$ cat config.mk
export PLATFORM = asap7
export DESIGN_NAME = dm_refill_ctrl
export DESIGN_NICKNAME = d
export VERILOG_FILES = /design/src/rtl/dm_refill_ctrl.sv
export SDC_FILE = /design/constraint.sdc
export NUM_CORES = 1
export LEC_CHECK = 0
export CAP_MARGIN = 20
export CORE_MARGIN = 2.5
export CORE_UTILIZATION = 25
export CORNER = WC
export DETAILED_ROUTE_END_ITERATION = 8
export DONT_BUFFER_PORTS = 1
export GPL_ROUTABILITY_DRIVEN = 0
export HOLD_SLACK_MARGIN = 15.0
export PLACE_DENSITY = 0.46
export SYNTH_ARGS = -nofsm -noshare
export SYNTH_HDL_FRONTEND = slang
export SYNTH_SLANG_ARGS = --single-unit
$ cat constraint.sdc
# times in ps, capacitances in fF
create_clock -name clk -period 580 [get_ports clk]
set_input_delay 58 -clock clk [delete_from_list [all_inputs] [get_ports clk]]
set_output_delay 58 -clock clk [all_outputs]
set_load 10 [all_outputs]
$ cat src/rtl/dm_refill_ctrl.sv
// Miss-refill controller for a direct-mapped cache: fetches a full line word by word over a
// req/ack memory handshake, writes it into the data array, then commits the tag.
module dm_refill_ctrl #(
  parameter int unsigned ADDR_W  = 32,
  parameter int unsigned DATA_W  = 32,
  parameter int unsigned WORDS   = 4,
  parameter int unsigned INDEX_W = 4,
  parameter int unsigned TIMEOUT = 64
) (
  input  logic                                    clk,
  input  logic                                    rst,
  input  logic                                    miss_valid,
  input  logic [ADDR_W-1:0]                       miss_addr,
  output logic                                    miss_ready,
  output logic                                    mem_req,
  output logic [ADDR_W-1:0]                       mem_addr,
  input  logic                                    mem_ack,
  input  logic [DATA_W-1:0]                       mem_rdata,
  output logic                                    fill_we,
  output logic [INDEX_W-1:0]                      fill_index,
  output logic [$clog2(WORDS)-1:0]                fill_offset,
  output logic [DATA_W-1:0]                       fill_data,
  output logic [ADDR_W-INDEX_W-$clog2(WORDS)-3:0] fill_tag,
  output logic                                    fill_tag_we,
  output logic                                    fill_err,
  output logic [15:0]                             refill_count
);

  localparam int unsigned OFF_W = $clog2(WORDS);
  localparam int unsigned TAG_W = ADDR_W - INDEX_W - OFF_W - 2;
  localparam int unsigned CNT_W = (TIMEOUT > 1) ? $clog2(TIMEOUT) : 1;

  localparam logic [OFF_W-1:0]  WLast = OFF_W'(WORDS - 1);
  localparam logic [CNT_W-1:0]  TLast = CNT_W'(TIMEOUT - 1);
  // Clears the offset and byte fields to form the line base address.
  localparam logic [ADDR_W-1:0] LineMask = ~((ADDR_W'(1) << (OFF_W + 2)) - ADDR_W'(1));

  typedef enum logic [2:0] {StIdle, StReq, StWr, StDone, StErr} state_e;

  state_e             state_q, state_d;
  logic [OFF_W-1:0]   w_q, w_d;
  logic [CNT_W-1:0]   t_q, t_d;
  logic [ADDR_W-1:0]  base_q, base_d;
  logic [INDEX_W-1:0] index_q, index_d;
  logic [TAG_W-1:0]   tag_q, tag_d;
  logic [DATA_W-1:0]  data_q, data_d;
  logic [15:0]        count_q, count_d;

  always_ff @(posedge clk) begin
    if (rst) begin
      state_q <= StIdle;
      w_q     <= '0;
      t_q     <= '0;
      base_q  <= '0;
      index_q <= '0;
      tag_q   <= '0;
      data_q  <= '0;
      count_q <= '0;
    end else begin
      state_q <= state_d;
      w_q     <= w_d;
      t_q     <= t_d;
      base_q  <= base_d;
      index_q <= index_d;
      tag_q   <= tag_d;
      data_q  <= data_d;
      count_q <= count_d;
    end
  end

  always_comb begin
    state_d = state_q;
    w_d     = w_q;
    t_d     = t_q;
    base_d  = base_q;
    index_d = index_q;
    tag_d   = tag_q;
    data_d  = data_q;
    count_d = count_q;
    unique case (state_q)
      StIdle: begin
        if (miss_valid) begin
          state_d = StReq;
          w_d     = '0;
          t_d     = '0;
          base_d  = miss_addr & LineMask;
          index_d = miss_addr[OFF_W+2 +: INDEX_W];
          tag_d   = miss_addr[ADDR_W-1 -: TAG_W];
        end
      end
      StReq: begin
        // An ack in the final allowed cycle still wins over the timeout.
        if (mem_ack) begin
          data_d  = mem_rdata;
          state_d = StWr;
        end else if (t_q == TLast) begin
          state_d = StErr;
        end else begin
          t_d = t_q + 1'b1;
        end
      end
      StWr: begin
        if (w_q == WLast) begin
          state_d = StDone;
        end else begin
          w_d     = w_q + 1'b1;
          t_d     = '0;
          state_d = StReq;
        end
      end
      StDone: begin
        if (count_q != 16'hFFFF) count_d = count_q + 16'd1;
        state_d = StIdle;
      end
      StErr:   state_d = StIdle;
      default: state_d = StIdle;
    endcase
  end

  assign miss_ready   = (state_q == StIdle);
  assign mem_req      = (state_q == StReq);
  assign mem_addr     = base_q + ADDR_W'({w_q, 2'b00});
  assign fill_we      = (state_q == StWr);
  assign fill_index   = index_q;
  assign fill_offset  = w_q;
  assign fill_data    = data_q;
  assign fill_tag     = tag_q;
  assign fill_tag_we  = (state_q == StDone);
  assign fill_err     = (state_q == StErr);
  assign refill_count = count_q;

endmodule

==> results of run 1 <==
==> registers in the layout (all words and copies together) (netlist names) <==
register and count:
refill_count 16, fill_index 3, t_q 6, fill_offset 2
state_q 3, base_q 1, fill_data 32, fill_tag 24
==> metal layers <==
| layer | GRT usage | wire [um] | up-vias |
|---|---|---|---|
| M7 | 0 | 0 | - |
| M6 | 0 | 0 | 0 |
| M5 | 0.0181 | 100 | 0 |
| M4 | 0.0406 | 297 | 116 |
| M3 | 0.0764 | 662 | 348 |
| M2 | 0.0854 | 592 | 2376 |
| M1 | - | - | 1758 |
==> what timing repair did <==
item,CTS,global route
setup endpoints to repair,0,0
hold buffers,115,12
endpoints found under the hold margin,69,6
==> Yosys cell counts, types with 5 or more instances <==
| cell | instances | area (um^2) |
|---|---|---|
| DFFHQNx1 | 87 | 25.4 |
| AND3x1 | 6 | 0.525 |
| XNOR2x2 | 5 | 0.802 |
| INVx1 | 92 | 4.02 |
| AO21x1 | 65 | 5.69 |
| BUFx2 | 131 | 9.55 |
| OAI21x1 | 9 | 1.05 |
| NAND2x1 | 7 | 0.612 |
| OA211x2 | 70 | 8.16 |
| OR4x1 | 5 | 0.510 |
| AND2x2 | 9 | 0.787 |
| NOR2x1 | 6 | 0.525 |
| OR3x1 | 13 | 1.14 |
==> worst min-delay path, cell delays in order <==
cell and delay [ps]:
BUFx2 19, BUFx2 46, AOI21x1 21
==> worst min path at each step <==
stage | end | slack [ps] | from | cells after the start
after floorplan | t_q[5] | 81 | t_q[5] | 1
after global placement | refill_count[15] | 51 | rst | 1
after detailed placement | refill_count[15] | 52 | rst | 1
after CTS | fill_data[2] | -20 | mem_rdata[2] | 1
after global routing | refill_count[2] | 20 | rst | 3
final | refill_count[5] | 25 | rst | 3
==> per-stage QoR <==
stage          total power, W  instances
2_1_floorplan        0.000274        540
3_5_place_dp         0.000268        557
3_3_place_gp         0.000267        557
6_report             0.000364        700
4_1_cts              0.000367        688
5_1_grt              0.000376        700
==> power by group <==
group,switching [W],internal (W),leakage [nW]
Sequential,0.00000320,0.000153,232
Combinational,0.0000838,0.0000374,617
Clock,0.0000475,0.0000382,28.3
Total,0.000135,0.000228,877
==> area by class of cell <==
cell class / instances / area share
inverters: 92 / 0.0582
clock buffers: 14 / 0.0221
flip-flops and latches: 87 / 0.363
tie cells: 2 / 0.00125
clock inverters: 2 / 0.00209
multi-input cells: 224 / 0.335
repair buffers: 163 / 0.171
well taps: 116 / 0.0484
==> cells by family after synthesis <==
| logic type | Yosys count | share of synthesized area |
|---|---|---|
| xor+xnor | 6 | 0.0155 |
| buf+inv | 227 | 0.224 |
| compound gates | 157 | 0.265 |
| simple gates | 61 | 0.0915 |
| flops | 87 | 0.403 |
| other cells | 1 | 0.000695 |
==> impl_results.md, run 1 <==
* Outcome: finished, final reports clean
* Largest net degree at the start of global routing at 50
* IO Pins at 183
* Die ar. at 435 um^2
* Setup CP Type: reg -> reg
* Routed len/inst at 2.36 um
* Tightest Pin Transition at 262 ps
* R2R setup slack at 87 ps
* Synthesized netlist cell count at between 500 and 600
* RR Startpoint: refill_count[1]
* R2r worst-path depth at 6
* Post-DR vias/cell at 6.57
* Most frequent cells in the layout: 163 x BUFx2, 89 x INVx1, 87 x DFFHQNx1, 70 x OA211x2, 65 x AO21x1
* Worst Hold Slack at 25.1 ps
* Post-cts sizing count at 0
* Unique masters post-synth at 31
* Initial detailed-routing violation count at 98
* Post-Syn Area at 62.9 um^2
* Crit-path slowest cell: DFFHQNx1
* Critical path arrival at 569 ps
* Final setup TNS at 0 ps
* Crit path buffers/inverters at 1
* Final instance area at 69.9 um^2
* Clock buffer count from CTS at 9
* CTS tree: done
* Fmax at 2030 MHz
* Post-route ant nets at 0
* Worst skew pair latency at 95 ps
* Count of port buffers added during placement at 0
* Avg Inst Size Synth at 0.117 um^2
* Seq/Total Area, Yosys at 0.403
* Crit path capture: refill_count[15]
* Clock Sinks at 87
* Synth Flop Type: DFFHQNx1
* Placement-stage cell area at between 50 and 60 um^2
* Crit-path max FO at 6
* Fin nets at 647
* CP Capture Type: flop
* DIE WIDTH at 20.9 um
* Post-CTS Setup Bufs at 0
* Starting Density at 0.254
* Leak at 877 nW
* Seq. cell area at roughly 25 um^2
* Final WS setup at between 80 and 90 ps
* Pre-CTS setup slack at 114 ps
* Clock buffer depth at 2
* Htree depth at 3
* MaxCap Viol Count at 0
* Global-route wire length before repair at 2410 um
* CP Cell Sequence: OR5x1 > OR4x2 > OR5x2 > OR2x2 > AOI21x1 > BUFx2
* #FFs+latches synth at 87
* N_diodes at 0
* Number of fillers in the final layout at 1077
* WP data required at 657 ps
* Final Util at 0.282
* RSZ-0062 raised after global routing: false
* Vias in the first global route at 4321
* Row Count at 58
* Clock Skews at 6.38 ps
* Share of cells above drive strength 1 at 0.474
* Grt total ovfl at 0
* Worst path depth at 6
* Slew Limit Fails at 0
* CP delay by family, top: simple AND/OR/NAND/NOR gates
* Critical path launch point type: flop
* Crit share post-route at 0.849
* Final Hold Viols at 0
* Core Area at 248 um^2
* YS warnings at 1
* Multi-input logic area at 23.4 um^2
* Layout area overhead at 11.1%
* Pre-antenna DRT Iters at 3
* Max IR drop VDD at around 1500 uV
* Via count at approximately 4600
* Worst stage delay on the critical path at 107 ps
* Die H at approximately 21 um
* Final worst path period need at about 490 ps
* End of the worst register-to-register path: refill_count[15]
* Drt total wl at 1650 um
* Hold WC Path Type: in -> reg
* Clk Tree Root Cell: BUFx4
* Power density over cell area at 5200 nW/um^2
* Post-DP HPWL at 1140 um
* Worst Setup SP: refill_count[1]
* DRC viols at 0
* CTS clk-pin slew, worst paths at 41 ps
* Most common cell after layout, fill and taps aside: BUFx2
* Max-Slew Margin vs Limit at 0.181
* GRT Total Usage at 0.0443
* Setup violators final at 0
* Fraction of registers with async set/reset at 0
No activity file was read; power rests on OpenSTA's default activity.
==> run 2, diff against run 1 <==
- clock period: 580 -> 480 ps (I/O delays scaled with it)
==> run 2 against run 1 <==
Net effect:
- clock power is 26% higher
- via count is 0.13% higher
- global-route usage about the same
- maximum frequency increased by 9.5%
- clock-buffer cell count did not move
- cell count is 3.4% higher
- critical path depth unchanged
- worst hold slack worse by 6.8 ps
- clock skew up 1.5 ps
==> impl_results.md, run 2 (synthesized netlist as in run 1, its figures left out) <==
* Die H at 20.9 um
* DIE WIDTH at 20.9 um
* Post-DR vias/cell at 6.36
* End of the worst register-to-register path: refill_count[5]
* Slew Limit Fails at 0
* Post-route ant nets at 0
* Die ar. at between 400 and 500 um^2
* Worst skew pair latency at 96 ps
* Final Non-Filler Cells at 724
* Max reg flops at 32
* Crit share post-route at 0.937
* Routed len/inst at 2.27 um
* R2R setup slack at 30 ps
* M3 Use GR at 0.0748
* Setup CP Type: reg -> reg
* Share of cells above drive strength 1 at 0.497
* Max IR drop VDD at 1620 uV
* Top Usage Layer GRT: M2
* IO Pins at 183
* Hold EP: refill_count[15]
* Most frequent CP cell: OAI21x1
* N_diodes at 0
* Drt total wl at 1640 um
* RSZ-0062 raised after global routing: false
* Sw Ratio at 0.367
* Outcome: finished, final reports clean
* Vias in the first global route at 4354
* Via count at about 4600
* Tightest Pin Transition at 198 ps
* Power density over cell area at about 6200 nW/um^2
* Clk Tree Root Cell: BUFx4
* Most frequent cells in the layout: 186 x BUFx2, 88 x INVx1, 87 x DFFHQNx1, 70 x OA211x2, 65 x AO21x1
* Grt total ovfl at 0
* Hold-critical path depth at 3
* Critical path launch point type: flop
* Setup violators final at 0
* GRT Total Usage at 0.0439
* Crit-path slowest cell: DFFHQNx1
* Clock buffer depth at 2
* Count of port buffers added during placement at 0
* MaxCap Viol Count at 0
* Clock Sinks at 87
* GR Util M2 at 0.0895
* Largest net degree at the start of global routing at 35
* P_sw at 0.000163 W
* CTS clk-pin slew, worst paths at 42 ps
* Hold WC Path Type: in -> reg
* Most common cell after layout, fill and taps aside: BUFx2
* Logic gate share of total power at 0.335
* M4 Track Usage GR at 0.0359
* CP Capture Type: flop
* Internal power at 0.000282 W
* Multi-input logic area at between 20 and 25 um^2
* R2r worst-path depth at 6
* Starting Density at 0.254
* Final Hold Viols at 0
* Cell count after placement at 573
* Layout area overhead at 14.2%
* CP delay by family, top: simple AND/OR/NAND/NOR gates
* Crit-path max FO at 12
* Crit path buffers/inverters at 1
* Fin nets at 671
* Critical path arrival at 532 ps
* Clk pwr share at 0.242
* Final setup TNS at 0 ps
* Core Area at 248 um^2
* Initial detailed-routing violation count at 158
* WP data required at 562 ps
* Clock Skews at around 8 ps
* Max-Slew Margin vs Limit at 0.382
* Worst stage delay on the critical path at around 93 ps
* CP Cell Sequence: OR5x1 > OR4x2 > OAI21x1 > OAI21x1 > AOI21x1 > BUFx2
* Hold path start: rst
* Global-route wire length before repair at 2390 um
* Row Count at 58
* Post-DP HPWL at 1160 um
* RR Startpoint: refill_count[2]
* Final worst path period need at about 450 ps
* Pre-antenna DRT Iters at 4
* Fmax at 2220 MHz
* Worst path depth at 6
* Worst Hold Slack at 18.2 ps
* Htree depth at 3
* DRC viols at 0
* CTS tree: done
* Leak at 918 nW
* Number of fillers in the final layout at 1108
* Seq. cell area at ~25 um^2
* Sequential fraction of design power at 0.423
* Clock buffer count from CTS at 9
## run 2: cell types whose count changed in the layout (fill, tap and decap cells not counted), sizes merged
cell and delta:
BUF +24
## run 2: how the worst max path moves through the flow
stage | startpoint | to | slack [ps]
final | refill_count[2] | refill_count[5] | 30
after global routing | state_q[1] | mem_req | 8
after CTS | state_q[1] | mem_req | 23
after detailed placement | refill_count[2] | refill_count[14] | 34
after global placement | refill_count[2] | refill_count[14] | 33
after floorplan | refill_count[0] | refill_count[14] | -0.9
## run 2: power by group through the flow
stage                     Clock (W)  Combinational, W  Sequential, W
after floorplan                   0          0.000136       0.000195
after detailed placement          0          0.000129       0.000196
final                      0.000108          0.000149       0.000189
after global placement            0          0.000128       0.000196
after global routing       0.000117          0.000155       0.000189
after CTS                  0.000112          0.000148       0.000189
## run 2: final cells by class
class / instances / area share
flip-flops and latches: 87 / 0.353
multi-input cells: 224 / 0.326
repair buffers: 187 / 0.191
inverters: 92 / 0.0568
well taps: 116 / 0.0471
clock buffers: 14 / 0.0229
clock inverters: 2 / 0.00203
tie cells: 2 / 0.00122
## run 2: repair_timing
action,CTS,global route
hold buffers,120,15
setup buffers,0,0
endpoints found under the hold margin,73,12
resized for setup,0,0
## run 2: through the flow
stage | area, um^2 | utilization | setup slack [ps] | total power, W
2_1_floorplan | 63.0 | - | -0.932 | 0.000331
3_5_place_dp | 60.2 | 0.243 | 34.0 | 0.000325
6_report | 71.9 | 0.290 | 30.0 | 0.000446
5_1_grt | 71.9 | 0.290 | 7.67 | 0.000461
3_3_place_gp | 60.2 | 0.243 | 33.5 | 0.000324
4_1_cts | 70.8 | 0.286 | 23.0 | 0.000449
## run 2: routing by layer
metal	wire length [um]	share of wire
M7	0	0
M4	254	0.15
M3	669	0.41
M2	621	0.38
M5	94	0.057
M6	0	0
## run 2: worst min-delay path, cell delays in order
cell and delay (ps):
BUFx2 19, BUFx2 49, AOI21x1 22
==> run 3, diff against run 2 <==
- clock period: 480 -> 442 ps (I/O delays scaled with it)
==> run 3 against run 2 <==
Net effect:
- worst setup slack worse by 21 ps
- via count is 12% higher
- clock power hardly changed
- critical path depth stayed put
- register-to-register slack worse by 21 ps
- die area stayed put
- wire length is 7.6% higher
- first-iteration DRC count is 18% lower
- maximum frequency is 3.8% higher
- critical endpoint is now refill_count[13]
==> impl_results.md, run 3 (synthesized netlist as in run 1, its figures left out) <==
* Post-DP HPWL at 1210 um
* RSZ-0062 raised after global routing: false
* Clock Sinks at 87
* Largest net degree at the start of global routing at 35
* CTS tree: done
* Hold WC Path Type: in -> reg
* Global-route wire length before repair at 2530 um
* Fmax at between 2000 and 2500 MHz
* Setup CP Type: reg -> reg
* Final Non-Filler Cells at 829
* MaxCap Viol Count at 0
* Hold EP: refill_count[7]
* Leak at about 1100 nW
* Final Util at 0.324
* Die ar. at 435 um^2
* N_diodes at 0
* Crit share post-route at 0.981
* Share of cells above drive strength 1 at 0.575
* RR Startpoint: refill_count[3]
* Clk Tree Root Cell: BUFx4
* Routed len/inst at 2.13 um
* Layout area overhead at 27.6%
* Worst Hold Slack at 30.7 ps
* Fin nets at between 700 and 800
* DIE WIDTH at 20.9 um
* Drt total wl at 1770 um
* Clock buffer count from CTS at 9
* GRT Total Usage at 0.0459
* Tightest Pin Transition at 199 ps
* Initial detailed-routing violation count at 130
* Outcome: finished, final reports clean
* Clock buffer depth at 2
* Post-DR vias/cell at 6.22
* Hold path start: rst
* Placement-stage cell area at 63.7 um^2
* Slew Limit Fails at 0
* Critical path arrival at 508 ps
* DRC viols at 0
* Most frequent cells in the layout: 281 x BUFx2, 88 x INVx1, 87 x DFFHQNx1, 70 x OA211x2, 65 x AO21x1
* Starting Density at 0.254
* Final Hold Viols at 0
* Hold-critical path depth at 4
* Core Area at 248 um^2
* Row Count at 58
* CTS clk-pin slew, worst paths at 43 ps
* IO Pins at 183
* Final instance area at between 80 and 90 um^2
* Setup violators final at 0
* CP Capture Type: flop
* Max-Slew Margin vs Limit at 0.377
* Grt total ovfl at 0
* Count of port buffers added during placement at 0
* Htree depth at 3
* WP data required at 517 ps
* End of the worst register-to-register path: refill_count[13]
* Pre-antenna DRT Iters at 4
* Via count at just over 5000
* Power density over cell area at slightly above 6000 nW/um^2
* Max IR drop VDD at 1930 uV
* Final worst path period need at 433 ps
* R2R setup slack at 9 ps
* Cell count after placement at 619
* Worst skew pair latency at 96 ps
* R2r worst-path depth at 6
* Most common cell after layout, fill and taps aside: BUFx2
* Vias in the first global route at 4637
* Final setup TNS at 0 ps
* Post-route ant nets at 0
* Critical path launch point type: flop
* Die H at 20.9 um
* Max reg flops at 32
* Crit-path max FO at 7
* Clock Skews at 7.00 ps
run 3: worst max path at each step:
stage                    startpoint               end  slack (ps)  depth (start not counted)
floorplan           refill_count[0]  refill_count[14]         -39                          7
global placement    refill_count[4]  refill_count[14]          12                          5
detailed placement  refill_count[4]  refill_count[14]          13                          5
CTS                      state_q[2]           mem_req        -0.4                          4
global route        refill_count[3]  refill_count[13]         0.2                          6
finish              refill_count[3]  refill_count[13]           9                          6
run 3: where the power goes:
group | switching (W) | total (W) | internal, W | leakage, nW
clock network | 0.0000664 | 0.000111 | 0.0000447 | 27.2
logic | 0.000116 | 0.000179 | 0.0000628 | 826
registers | 0.00000352 | 0.000204 | 0.000200 | 232
run 3: final cells by class:
class                           count  area, um^2
Fill cell                        1104         168
Sequential cell                    87        25.4
Multi-Input combinational cell    224        23.5
Timing Repair Buffer              292        22.1
Inverter                           92        4.10
Tap cell                          116        3.38
Clock buffer                       12        1.31
Clock inverter                      4       0.335
Tie cell                            2      0.0875
run 3: timing repair:
action	4_1_cts	5_1_grt
hold buffers	128	60
gates resized for setup	8	9
pin swaps	1	3
endpoints found under the hold margin	71	60
setup buffers	3	3
setup endpoints to repair	3	3
run 3: per-stage QoR:
step                total power (W)  setup WS [ps]
floorplan                  0.000359          -38.6
global placement           0.000358           12.3
detailed placement         0.000359           13.3
CTS                        0.000490         -0.404
global route               0.000511          0.195
finish                     0.000495           8.55
run 3: layer usage:
layer | wire, um | GRT usage | vias up
M6 | 0 | 0 | 0
M5 | 105 | 0.0184 | 2
M3 | 743 | 0.0818 | 339
M1 | - | - | 2017
M2 | 627 | 0.0878 | 2670
M7 | 0 | 0 | -
M4 | 289 | 0.0395 | 129
run 3: critical path, cell delays in order, from the launching register on:
cell,delay [ps]
DFFHQNx1,88
OR5x1,83
BUFx2,50
OR3x1,55
OR4x1,62
XNOR2x2,46
AND2x2,28
